`src/rtl/bcd_timer_pkg.sv`:
```
// Shared definitions for the BCD countdown timer: state encoding, digit width
// and the digit clamp used when presets are loaded.
package bcd_timer_pkg;

    localparam int BCD_W = 4;
    localparam logic [BCD_W-1:0] BCD_MAX = 4'd9;

    typedef enum logic [1:0] {
        ST_IDLE  = 2'd0,
        ST_RUN   = 2'd1,
        ST_PAUSE = 2'd2,
        ST_DONE  = 2'd3
    } state_t;

    function automatic logic [BCD_W-1:0] clamp_digit(input logic [BCD_W-1:0] digit,
                                                     input logic [BCD_W-1:0] limit);
        return (digit > limit) ? limit : digit;
    endfunction

endpackage

```
`src/rtl/bcd_cd_prescaler.sv`:
```
// Decrement-tick prescaler: counts 0..TICK_DIV-1 while enabled and flags the
// terminal count combinationally so the tick lands on the same edge as the wrap.
module bcd_cd_prescaler #(
    parameter logic [3:0] TICK_DIV = 4'd10
) (
    input  logic i_Clk,
    input  logic r_Rst,
    input  logic i_Clear,
    input  logic i_Enable,
    output logic o_Tick
);

    logic [3:0] count;

    assign o_Tick = i_Enable && (count == TICK_DIV - 4'd1);

    // NOTE: state registers use non-blocking assignments so every flop samples pre-edge values.
    always_ff @(posedge i_Clk) begin
        if (r_Rst) begin
            count <= 4'd0;
        end else if (i_Clear) begin
            count <= 4'd0;
        end else if (i_Enable) begin
            count <= o_Tick ? 4'd0 : count + 4'd1;
        end
    end

endmodule

```
`src/rtl/bcd_countdown_timer.sv`:
```
// Two-digit BCD countdown timer with load/start/pause control and borrow/done flags.
// Optional feature: define BCD_COUNTDOWN_AUTORELOAD_EN to reload the last preset on reaching 00.
module bcd_countdown_timer
    import bcd_timer_pkg::*;
#(
    parameter logic [3:0] TICK_DIV = 4'd10,
    parameter logic [3:0] MAX_TENS = 4'd5
) (
    input  logic             i_Clk,
    input  logic             r_Rst,
    input  logic             i_Load,
    input  logic [BCD_W-1:0] i_LdTens,
    input  logic [BCD_W-1:0] i_LdUnits,
    input  logic             i_Start,
    input  logic             i_Pause,
    output logic [BCD_W-1:0] o_Tens,
    output logic [BCD_W-1:0] o_Units,
    output logic             o_Borrow,
    output logic             o_Done,
    output logic [1:0]       o_State
);

    localparam logic [BCD_W-1:0] TENS_LIM = (MAX_TENS > BCD_MAX) ? BCD_MAX : MAX_TENS;

    state_t           state, state_nx;
    logic [BCD_W-1:0] tens, units, tens_nx, units_nx;
    logic [BCD_W-1:0] ld_tens, ld_units;
    logic             borrow, borrow_nx, done, done_nx, reload_pulse;
    logic             presc_en, tick;

    assign ld_tens  = clamp_digit(i_LdTens, TENS_LIM);
    assign ld_units = clamp_digit(i_LdUnits, BCD_MAX);

    // Pause outranks the tick, so gating the enable both holds the count and drops the tick.
    assign presc_en = (state == ST_RUN) && !i_Load && !i_Pause;

    bcd_cd_prescaler #(.TICK_DIV(TICK_DIV)) u_prescaler (
        .i_Clk    (i_Clk),
        .r_Rst    (r_Rst),
        .i_Clear  (i_Load),
        .i_Enable (presc_en),
        .o_Tick   (tick)
    );

`ifdef BCD_COUNTDOWN_AUTORELOAD_EN
    logic [BCD_W-1:0] rl_tens, rl_units;

    always_ff @(posedge i_Clk) begin
        if (r_Rst) begin
            rl_tens  <= '0;
            rl_units <= '0;
        end else if (i_Load) begin
            rl_tens  <= ld_tens;
            rl_units <= ld_units;
        end
    end
`endif

    // NOTE: every output of this block gets a default first, so no path can infer a latch.
    always_comb begin
        state_nx     = state;
        tens_nx      = tens;
        units_nx     = units;
        borrow_nx    = 1'b0;
        reload_pulse = 1'b0;
        if (i_Load) begin
            tens_nx  = ld_tens;
            units_nx = ld_units;
            state_nx = ST_IDLE;
        end else begin
            unique case (state)
                ST_IDLE: begin
                    if (i_Start) begin
                        state_nx = (tens != '0 || units != '0) ? ST_RUN : ST_DONE;
                    end
                end
                ST_RUN: begin
                    if (i_Pause) begin
                        state_nx = ST_PAUSE;
                    end else if (tick) begin
                        if (units != '0) begin
                            units_nx = units - 4'd1;
                        end else if (tens != '0) begin
                            units_nx  = BCD_MAX;
                            tens_nx   = tens - 4'd1;
                            borrow_nx = 1'b1;
                        end
                        if (tens == '0 && units == 4'd1) begin
`ifdef BCD_COUNTDOWN_AUTORELOAD_EN
                            tens_nx      = rl_tens;
                            units_nx     = rl_units;
                            reload_pulse = 1'b1;
`else
                            state_nx = ST_DONE;
`endif
                        end
                    end
                end
                ST_PAUSE: begin
                    if (i_Start) begin
                        state_nx = ST_RUN;
                    end
                end
                ST_DONE: begin
                    state_nx = ST_DONE;
                end
            endcase
        end
        done_nx = (state_nx == ST_DONE) || reload_pulse;
    end

    // NOTE: only control/datapath flops live here and all take reset; there is no memory to leave unreset.
    always_ff @(posedge i_Clk) begin
        if (r_Rst) begin
            state  <= ST_IDLE;
            tens   <= '0;
            units  <= '0;
            borrow <= 1'b0;
            done   <= 1'b0;
        end else begin
            state  <= state_nx;
            tens   <= tens_nx;
            units  <= units_nx;
            borrow <= borrow_nx;
            done   <= done_nx;
        end
    end

    assign o_Tens   = tens;
    assign o_Units  = units;
    assign o_Borrow = borrow;
    assign o_Done   = done;
    assign o_State  = state;

endmodule

```
`config.mk`:
```
export PLATFORM = ihp-sg13g2
export DESIGN_NAME = bcd_countdown_timer
export DESIGN_NICKNAME = d
export VERILOG_FILES = /design/src/rtl/bcd_timer_pkg.sv /design/src/rtl/bcd_cd_prescaler.sv /design/src/rtl/bcd_countdown_timer.sv
export SDC_FILE = /design/constraint.sdc
export NUM_CORES = 1
export LEC_CHECK = 0
export ABC_AREA = 1
export BUFFER_PORTS_ARGS = -buffer_cell sg13g2_buf_2
export CAP_MARGIN = 20
export CORE_MARGIN = 25
export CORE_UTILIZATION = 25
export DETAILED_ROUTE_END_ITERATION = 6
export PLACE_DENSITY = 0.51
export SYNTH_ARGS = -nofsm -noshare
export SYNTH_HDL_FRONTEND = slang
export SYNTH_SLANG_ARGS = --single-unit
```
`constraint.sdc`:
```
create_clock -name i_Clk -period 2.5 [get_ports i_Clk]
set_input_delay 0.125 -clock i_Clk [delete_from_list [all_inputs] [get_ports i_Clk]]
set_output_delay 0.125 -clock i_Clk [all_outputs]
set_load 0.01 [all_outputs]
```
==> results.py, run 1 <==
metrics = {
    "grt": {
        "grt.total_usage": 0.0278,
        "metal4_usage": 0,
        "grt_max_degree": 8,
        "grt_use_metal2": 0.0604,
        "grt-busiest-layer": "Metal2",
        "grt_pass1_vias": 959,
        "antenna_found_initial": 0,
        "grt_use_metal3": 0.0513,
        "grt_first_pass_wirelength_mm": 5.81,
        "gr-total-overflow": 0,
    },
    "finish": {
        "drive_gt1_frac": 0.232,
        "antennaDiodeCount": 0,
        "fillerInstances": 529,
        "final_nets": 213,
        "area.growth.synth_to_final_pct": 20.8,
    },
    "sta": {
        "hold_viol_final": 0,
        "setup_tns_ns": 0,
        "worst_slew_pin_slew_ns": 0.225,
        "fin_worst_skew_ns": 0.00268,
        "min_period_ns": 1.02,
        "rsz0062_at_grt": "false",
        "fmax_mhz": 984,
        "period_share": 0.406,
        "slew_viol_final": 0,
        "setup_viol": 0,
        "drv_fanout": 0,
        "max_slew_margin": 0.910,
    },
    "critical_path": {
        "critical_path.n_buffers_inverters": 0,
        "path_delay_family": "simple AND/OR/NAND/NOR gates",
        "crit_required_ns": 2.57,
        "crit_arrival_ns": 1.09,
        "slowest_stage": "dfrbpq_1",
        "r2r_slack_ns": 1.48,
        "worstSetupEndpointType": "register",
        "critPathMaxFanout": 5,
        "worstSetupPathType": "reg2reg",
        "cpPeakStageDelay_ns": 0.22,
        "cp_cell_sequence": "nor2_2, nand3_1, nor2_2, nand2_2, nand2_2, nand2_1, nor2b_1",
        "cp-start-kind": "register",
    },
    "cts": {
        "cts_hold_buf": 0,
        "cts_max_path_buffers": 2,
        "cts-root-buf": "buf_4",
        "path_clk_slew_ns": 0.04,
        "numClockSinks": 16,
        "htreeDepth": 2,
        "clk_latency_ns": 0.18,
        "postCtsResizedCells": 0,
        "tritoncts": "built",
        "cts_buffers": 5,
        "post-cts-setup-buffer-count": 0,
    },
    "logic_synthesis": {
        "yosysWarnings": 1,
        "synthCells": 153,
        "synth_commonest_cells": "32 x nor2_1, 31 x nand2_1, 16 x dfrbpq_1, 16 x inv_1",
        "synth_area_leaders": "dfrbpq_1 41%, nor2_1 12%, nand2_1 12%",
        "synthesis.area_sq_mm": 0.00192,
        "ys_seq_area_frac": 0.409,
        "synth_top_area_frac": 0.409,
        "yosysMostFrequentCell": "nor2_1",
        "ys_ff_latch": 16,
        "ys_types": 21,
        "syn_area_per_cell_sq_um": 12.5,
        "synth.largest_area_cell": "dfrbpq_1",
        "ys.flop_type": "dfrbpq_1",
    },
    "die": {
        "core_sq_mm": 0.00722,
        "dieArea_sq_mm": 0.0189,
        "io-pin-count": 25,
        "num_rows": 22,
        "die_height_um": 138,
        "taps": 0,
        "start_util": 0.265,
        "die_w_um": 138,
    },
    "route": {
        "drc_errors": 0,
        "vias": 965,
        "totalWireLength_mm": 3.76,
        "routed_via_density": 4.87,
        "dr.pass1.iters": 4,
        "drtIter0Drc": 42,
        "wl_per_cell_um": 19.0,
        "ant_nets": 0,
    },
    "power_and_ir_drop": {
        "leakage_nw": 307,
        "ir_worst_vdd_mv": 1.08,
        "finalPower_w": 0.000585,
        "powerDensity_mw_per_mm2": 253,
    },
    "place": {
        "port_buffers": 24,
        "dpl.hpwl_mm": 3.18,
        "gp_congestion": 0.477,
    },
    "min_path": {
        "hold_path.class": "in2reg",
    },
    "flow_run": {
        "cap_violations": 0,
    },
    "status": {
        "status": "finished clean",
    },
}
[worst register-to-register path, stage by stage, from the launching register on]
cell and delay [ns]:
dfrbpq_1 0.22, nor2_2 0.10, nand3_1 0.18, nor2_2 0.11, nand2_2 0.08, nand2_2 0.08
nand2_1 0.06, nor2b_1 0.07
[placed cells by master (no fill, tap or decap), drive strengths merged]
cell / netlist / layout
a21oi: 9 / 9
buf: 1 / 31
dfrbpq: 16 / 16
inv: 20 / 20
nand2: 36 / 36
nand2b: 2 / 2
nand3: 9 / 9
nand3b: 2 / 2
nor2: 37 / 37
nor2b: 7 / 7
nor3: 4 / 4
o21ai: 6 / 6
tiehi: 1 / 16
xnor2: 1 / 1
xor2: 2 / 2
[flip-flops by register name, indices dropped and copies added (netlist names)]
signal	count
o_State	2
o_Units	4
o_Tens	4
o_Borrow	1
u_prescaler.count	4
o_Done	1
[metal layers]
layer	vias up	part of all wire	wire length, um
Metal1	559	-	-
Metal2	393	0.47	1770
Metal3	13	0.51	1920
Metal4	0	0.019	71
Metal5	-	0	0
[logic make-up (layout without fill, tap and decap cells)]
kind of cell | count (synthesis) | in the layout | synth area share
AOI/OAI and AO/OA | 15 | 15 | 0.0710
xor gates and xnor gates | 3 | 3 | 0.0227
buffers and inverters | 21 | 51 | 0.0701
DFF | 16 | 16 | 0.409
other | 1 | 16 | 0.00379
and+or+nand+nor | 97 | 97 | 0.423
[power by group]
| part | switching [W] | internal, W | total [W] |
|---|---|---|---|
| registers | 0.00000816 | 0.000360 | 0.000369 |
| logic | 0.0000487 | 0.0000358 | 0.0000846 |
| clock network | 0.0000581 | 0.0000732 | 0.000132 |
| total | 0.000115 | 0.000469 | 0.000585 |
[path summary, 6_finish.rpt]
check,from,end,depth (start not counted)
worst max-delay path,o_Tens[1],o_Units[0],7
worst min-delay path,r_Rst,o_State[1],2
worst max register to register,o_Tens[1],o_Units[0],7
worst min register to register,u_prescaler.count[3],u_prescaler.count[3],2
[per-stage QoR]
step / setup slack (ns) / utilization / hold slack, ns / cell area (sq um) / instances
2_1_floorplan: 1.60 / - / 0.178 / 2020 / 168
3_3_place_gp: 1.41 / 0.310 / 0.277 / 2240 / 193
3_5_place_dp: 1.36 / 0.310 / 0.279 / 2240 / 193
4_1_cts: 1.47 / 0.320 / 0.0816 / 2320 / 198
5_1_grt: 1.34 / 0.320 / 0.0780 / 2320 / 198
6_report: 1.48 / 0.320 / 0.0869 / 2320 / 198
[area by class of cell]
| class | instances | area, sq um | share of cell area |
|---|---|---|---|
| repair buffers | 26 | 232 | 0.100 |
| flip-flops and latches | 16 | 784 | 0.339 |
| multi-input cells | 115 | 991 | 0.428 |
| tie cells | 16 | 116 | 0.0502 |
| clock buffers | 5 | 72.6 | 0.0313 |
| inverters | 20 | 120 | 0.0517 |
Power figures use the tool's default switching activity.
==> run 2: changes to the inputs <==
- PLACE_DENSITY: 0.51 -> 0.53
- clock period: 2.5 -> 0.9 ns (I/O delays scaled with it)
==> run 2 against run 1 <==
The flow now finishes with violations (negative setup slack). Highest routed layer unchanged. Largest power group unchanged. Total power rose to 3.0 times the previous value. Combinational power rose to 3.7 times the previous value. Hold slack better by 0.020 ns.
==> results.py, run 2 (same netlist as run 1, synthesis figures left out) <==
metrics = {
    "finish": {
        "final_common_cell": "buf_1",
        "antennaDiodeCount": 0,
        "instances_no_fill": 246,
        "final_nets": 258,
        "drive_gt1_frac": 0.268,
        "area.growth.synth_to_final_pct": 43.0,
        "final_cell_mix": "45 x buf_1, 29 x nor2_1, 27 x buf_2",
    },
    "route": {
        "drtIter0Drc": 22,
        "totalWireLength_mm": 4.07,
        "routed_via_density": 4.50,
        "drc_errors": 0,
        "dr.pass1.iters": 4,
        "ant_nets": 0,
        "vias": 1108,
        "wl_per_cell_um": 16.5,
    },
    "critical_path": {
        "critPathMaxFanout": 4,
        "crit_required_ns": 0.96,
        "crit_arrival_ns": 1.00,
        "worstSetupPathType": "reg2reg",
        "cp-start-kind": "register",
        "worstSetupEndpointType": "register",
    },
    "die": {
        "core_sq_mm": 0.00722,
        "num_rows": 22,
        "start_util": 0.265,
        "io-pin-count": 25,
        "die_w_um": 138,
        "dieArea_sq_mm": 0.0189,
        "die_height_um": 138,
        "taps": 0,
    },
    "cts": {
        "htreeDepth": 2,
        "numClockSinks": 16,
        "tritoncts": "built",
        "cts_max_path_buffers": 2,
        "cts_buffers": 5,
        "path_clk_slew_ns": 0.04,
        "clk_latency_ns": 0.18,
        "cts-root-buf": "buf_4",
    },
    "place": {
        "place_inst": 231,
        "dpl.hpwl_mm": 3.33,
        "port_buffers": 24,
        "gp_congestion": 0.502,
    },
    "sta": {
        "rsz0062_at_grt": "true",
        "drv_fanout": 0,
        "setup_viol": 4,
        "period_share": 1.04,
        "hold_viol_final": 0,
        "fin_worst_skew_ns": 0.00369,
        "fin_ws_ns": -0.0347,
        "timing.hold.ws_ns": 0.107,
        "min_period_ns": 0.935,
        "worst_slew_pin_slew_ns": 0.180,
        "max_slew_margin": 0.928,
        "slew_viol_final": 0,
        "fmax_mhz": 1070,
    },
    "min_path": {
        "hold_path.class": "in2reg",
    },
    "status": {
        "violations": "negative setup slack",
        "status": "complete, but fails checks",
    },
    "power_and_ir_drop": {
        "leakage_nw": 290,
        "powerDensity_mw_per_mm2": 642,
        "ir_worst_vdd_mv": 4.46,
    },
    "grt": {
        "gr-total-overflow": 0,
        "grt_max_degree": 8,
        "grt.total_usage": 0.0300,
        "antenna_found_initial": 0,
        "grt_pass1_vias": 1124,
        "grt_first_pass_wirelength_mm": 6.35,
    },
    "flow_run": {
        "cap_violations": 0,
    },
}
## run 2: changes by cell type in the layout (fill, tap and decap cells not counted), sizes merged
cell / before / now
dlygate4sd3: 0 / 1
buf: 31 / 78
## run 2: final timing paths
path / end / depth (start not counted) / from / slack (ns)
worst min-delay path: o_Done / 4 / i_Pause / 0.11
worst min register to register: u_prescaler.count[1] / 2 / u_prescaler.count[1] / 0.31
worst max register to register: u_prescaler.count[3] / 7 / o_State[0] / -0.03
worst max-delay path: u_prescaler.count[3] / 7 / o_State[0] / -0.03
## run 2: worst max-delay path, stage by stage, from the launching register on
cell      delay [ns]
dfrbpq_2        0.20
inv_2           0.04
nor2_2          0.05
nand3_1         0.11
buf_1           0.11
nor3_2          0.12
nand3_1         0.10
a21oi_1         0.09
## run 2: area by class of cell
class	instances	area (sq um)
Clock buffer	8	94.3
Fill cell	483	4490
Inverter	20	120
Multi-Input combinational cell	115	1040
Sequential cell	16	789
Tie cell	16	116
Timing Repair Buffer	71	581
## run 2: per-layer routing
metal | share of wire | global-route usage | wire, um | vias to the layer above
Metal2 | 0.49 | 0.0639 | 2000 | 448
Metal4 | 0.0012 | 0 | 5 | 0
Metal3 | 0.51 | 0.0564 | 2060 | 2
Metal5 | 0 | 0 | 0 | -
Metal1 | - | - | - | 658
## run 2: through the flow
step	util	power [W]	setup TNS (ns)	cell area (sq um)	worst slack, ns
after floorplan	-	0.00119	0	2030	0.00721
after global placement	0.350	0.00132	-0.0307	2530	-0.0105
after detailed placement	0.350	0.00132	-0.316	2530	-0.0490
after CTS	0.372	0.00177	-0.0922	2690	-0.0294
after global routing	0.379	0.00186	-0.993	2740	-0.0986
final	0.379	0.00176	-0.0739	2740	-0.0347
## run 2: what timing repair did
item	in CTS	in global routing
pin swaps	5	2
hold endpoints to repair	0	1
setup endpoints to repair	12	14
setup buffers	5	1
hold buffers	0	1
resized for setup	8	8
## run 2: power by group
group | internal, W | total [W] | switching, W
Sequential | 0.00100 | 0.00101 | 0.0000122
Clock | 0.000241 | 0.000427 | 0.000186
Combinational | 0.000149 | 0.000316 | 0.000168
Total | 0.00139 | 0.00176 | 0.000366
==> run 3: changes to the inputs <==
- ABC_AREA: 1 -> default
==> run 3 against run 2 <==
The run still ends with negative setup slack unresolved. First-iteration DRC count increased by 95%. Clock skew about the same. Synthesized area decreased by 8.0%. Count of clock-buffer cells in the layout unchanged. Combinational power decreased by 27%. Sequential share of layout area increased by 2.6 points. Core utilization increased by 0.48 points. Critical path type unchanged. Highest routed layer unchanged.
==> results.py, run 3 <==
metrics = {
    "die": {
        "die_height_um": 134,
        "die_w_um": 134,
        "start_util": 0.266,
        "taps": 0,
        "num_rows": 21,
        "core_sq_mm": 0.00663,
        "dieArea_sq_mm": 0.0180,
        "io-pin-count": 25,
    },
    "logic_synthesis": {
        "synth_commonest_cells": "16 x dfrbpq_1, 10 x nor2_1, 9 x nand2_1, 9 x o21ai_1",
        "ys_ff_latch": 16,
        "synthCells": 115,
        "synth.largest_area_cell": "dfrbpq_1",
        "syn_area_per_cell_sq_um": 15.3,
        "yosysWarnings": 1,
        "synthesis.area_sq_mm": 0.00176,
        "ys.flop_type": "dfrbpq_1",
        "synth_area_leaders": "dfrbpq_1 44%, o21ai_1 4.6%, a21oi_1 4.1%",
        "yosysMostFrequentCell": "dfrbpq_1",
        "ys_seq_area_frac": 0.444,
        "synth_top_area_frac": 0.444,
        "ys_types": 27,
    },
    "finish": {
        "final_core_util": 0.384,
        "fillerInstances": 444,
        "final_cell_mix": "38 x buf_1, 29 x buf_2, 16 x tiehi",
        "drive_gt1_frac": 0.285,
        "final_common_cell": "buf_1",
        "area.growth.synth_to_final_pct": 44.3,
        "antennaDiodeCount": 0,
        "final_nets": 212,
    },
    "cts": {
        "clk_latency_ns": 0.18,
        "path_clk_slew_ns": 0.04,
        "tritoncts": "built",
        "cts_max_path_buffers": 2,
        "numClockSinks": 16,
        "cts_buffers": 5,
        "cts-root-buf": "buf_4",
        "htreeDepth": 2,
    },
    "status": {
        "status": "complete, but fails checks",
        "violations": "negative setup slack",
    },
    "critical_path": {
        "cp_cell_sequence": "nor4_2, buf_2, buf_2, and3_1, mux2_1, a21oi_2",
        "crit_required_ns": 0.96,
        "crit_arrival_ns": 1.15,
        "crit_top_cell": "buf_2",
        "r2r_slack_ns": -0.19,
        "rr_worst_depth": 6,
        "cpPeakStageDelay_ns": 0.21,
        "r2r_end": "o_Tens[2]",
        "slowest_stage": "nor4_2",
        "worstSetupPathType": "reg2reg",
        "cp-start-kind": "register",
        "critPathMaxFanout": 3,
        "crit-reg2reg-launch": "o_Units[0]",
        "worstSetupEndpointType": "register",
    },
    "place": {
        "port_buffers": 24,
        "gp_congestion": 0.499,
        "dpl.hpwl_mm": 3.37,
    },
    "route": {
        "metal2Wirelength_mm": 2.24,
        "routed_via_density": 5.25,
        "totalWireLength_mm": 4.16,
        "vias": 1050,
        "dr.pass1.iters": 4,
        "wl_metal4_um": 81,
        "wl_metal3_mm": 1.84,
        "drtIter0Drc": 43,
        "drc_errors": 0,
        "wl_per_cell_um": 20.8,
        "ant_nets": 0,
    },
    "sta": {
        "max_slew_margin": 0.920,
        "min_period_ns": 1.09,
        "worst_slew_pin_slew_ns": 0.200,
        "drv_fanout": 0,
        "fmax_mhz": 919,
        "fin_worst_skew_ns": 0.00338,
        "hold_viol_final": 0,
        "rsz0062_at_grt": "true",
        "setup_tns_ns": -1.45,
        "period_share": 1.21,
        "setup_viol": 14,
        "slew_viol_final": 0,
        "fin_ws_ns": -0.188,
    },
    "min_path": {
        "hold_start": "r_Rst",
        "hold_path.class": "in2reg",
        "worstHoldEndpoint": "o_Tens[2]",
        "hold_depth": 2,
    },
    "power_and_ir_drop": {
        "powerDensity_mw_per_mm2": 647,
        "leakage_nw": 261,
        "ir_worst_vdd_mv": 3.22,
    },
    "flow_run": {
        "cap_violations": 0,
    },
    "grt": {
        "antenna_found_initial": 0,
        "grt_first_pass_wirelength_mm": 6.57,
        "grt.total_usage": 0.0336,
        "grt_max_degree": 9,
        "grt_pass1_vias": 1092,
        "gr-total-overflow": 0,
    },
}
run 3: cell types whose count changed in the layout (fill, tap and decap cells not counted), moves of 4 or more:
cell / before / now
inv_1: 16 / 6
nand2_2: 13 / 1
nor2_2: 8 / 1
nand4_1: 0 / 4
buf_1: 45 / 38
a221oi_1: 0 / 4
nor2_1: 29 / 10
nand2_1: 23 / 8
mux2_1: 0 / 4
dfrbpq_1: 13 / 7
nor4_2: 0 / 4
dfrbpq_2: 3 / 9
nand3_1: 9 / 4
run 3: per-stage QoR:
| step | instances | instance area, sq um | setup WS [ns] | hold WS (ns) | total power [W] |
|---|---|---|---|---|---|
| after floorplan | 130 | 1920 | -0.128 | 0.163 | 0.00114 |
| after global placement | 186 | 2370 | -0.115 | 0.218 | 0.00123 |
| after detailed placement | 186 | 2370 | -0.165 | 0.213 | 0.00123 |
| after CTS | 196 | 2500 | -0.165 | 0.0255 | 0.00165 |
| after global routing | 200 | 2550 | -0.243 | 0.0343 | 0.00173 |
| final | 200 | 2550 | -0.188 | 0.0396 | 0.00165 |
run 3: cell families after synthesis:
family / synth area share
other cells: 0.00412
flops: 0.444
simple gates: 0.293
xor+xnor: 0.0329
compound gates: 0.154
buf+inv: 0.0298
mux: 0.0412
run 3: critical path, delay by kind of cell, from the launching register on:
kind / cells / cell delay (ns)
muxes: 1 / 0.17
buffers and inverters: 2 / 0.21
DFF: 1 / 0.19
and+or+nand+nor: 2 / 0.33
AOI/OAI and AO/OA: 1 / 0.05
run 3: cell type report:
class | count | area [sq um] | share of cell area
clock buffers | 8 | 94.3 | 0.0371
multi-input cells | 89 | 978 | 0.384
flip-flops and latches | 16 | 800 | 0.314
tie cells | 16 | 116 | 0.0456
inverters | 7 | 39.9 | 0.0157
repair buffers | 64 | 517 | 0.203
run 3: how the worst max path moves through the flow:
stage / from / endpoint / slack, ns / cells past startpoint
after CTS: o_Units[1] / o_Tens[0] / -0.16 / 4
after detailed placement: u_prescaler.count[0] / o_Tens[0] / -0.17 / 5
after floorplan: u_prescaler.count[3] / o_Tens[0] / -0.13 / 5
final: o_Units[0] / o_Tens[2] / -0.19 / 6
after global placement: u_prescaler.count[0] / o_Tens[0] / -0.12 / 5
after global routing: u_prescaler.count[0] / o_Tens[0] / -0.24 / 5
run 3: power breakdown:
part           total, W  internal (W)  switching (W)
clock network  0.000408      0.000241       0.000167
registers       0.00101      0.000998      0.0000114
logic          0.000231      0.000108       0.000123
run 3: what timing repair did:
action	in CTS	in global routing
setup buffers	14	4
gates resized for setup	7	4
endpoints found under the setup margin	14	14
pin swaps	9	9
hold buffers	0	0
run 3: metal layers:
layer,part of all wire,track usage,vias to the layer above
Metal5,0,0,-
Metal4,0.019,0.00129,0
Metal3,0.44,0.0540,15
Metal2,0.54,0.0823,461
Metal1,-,-,574
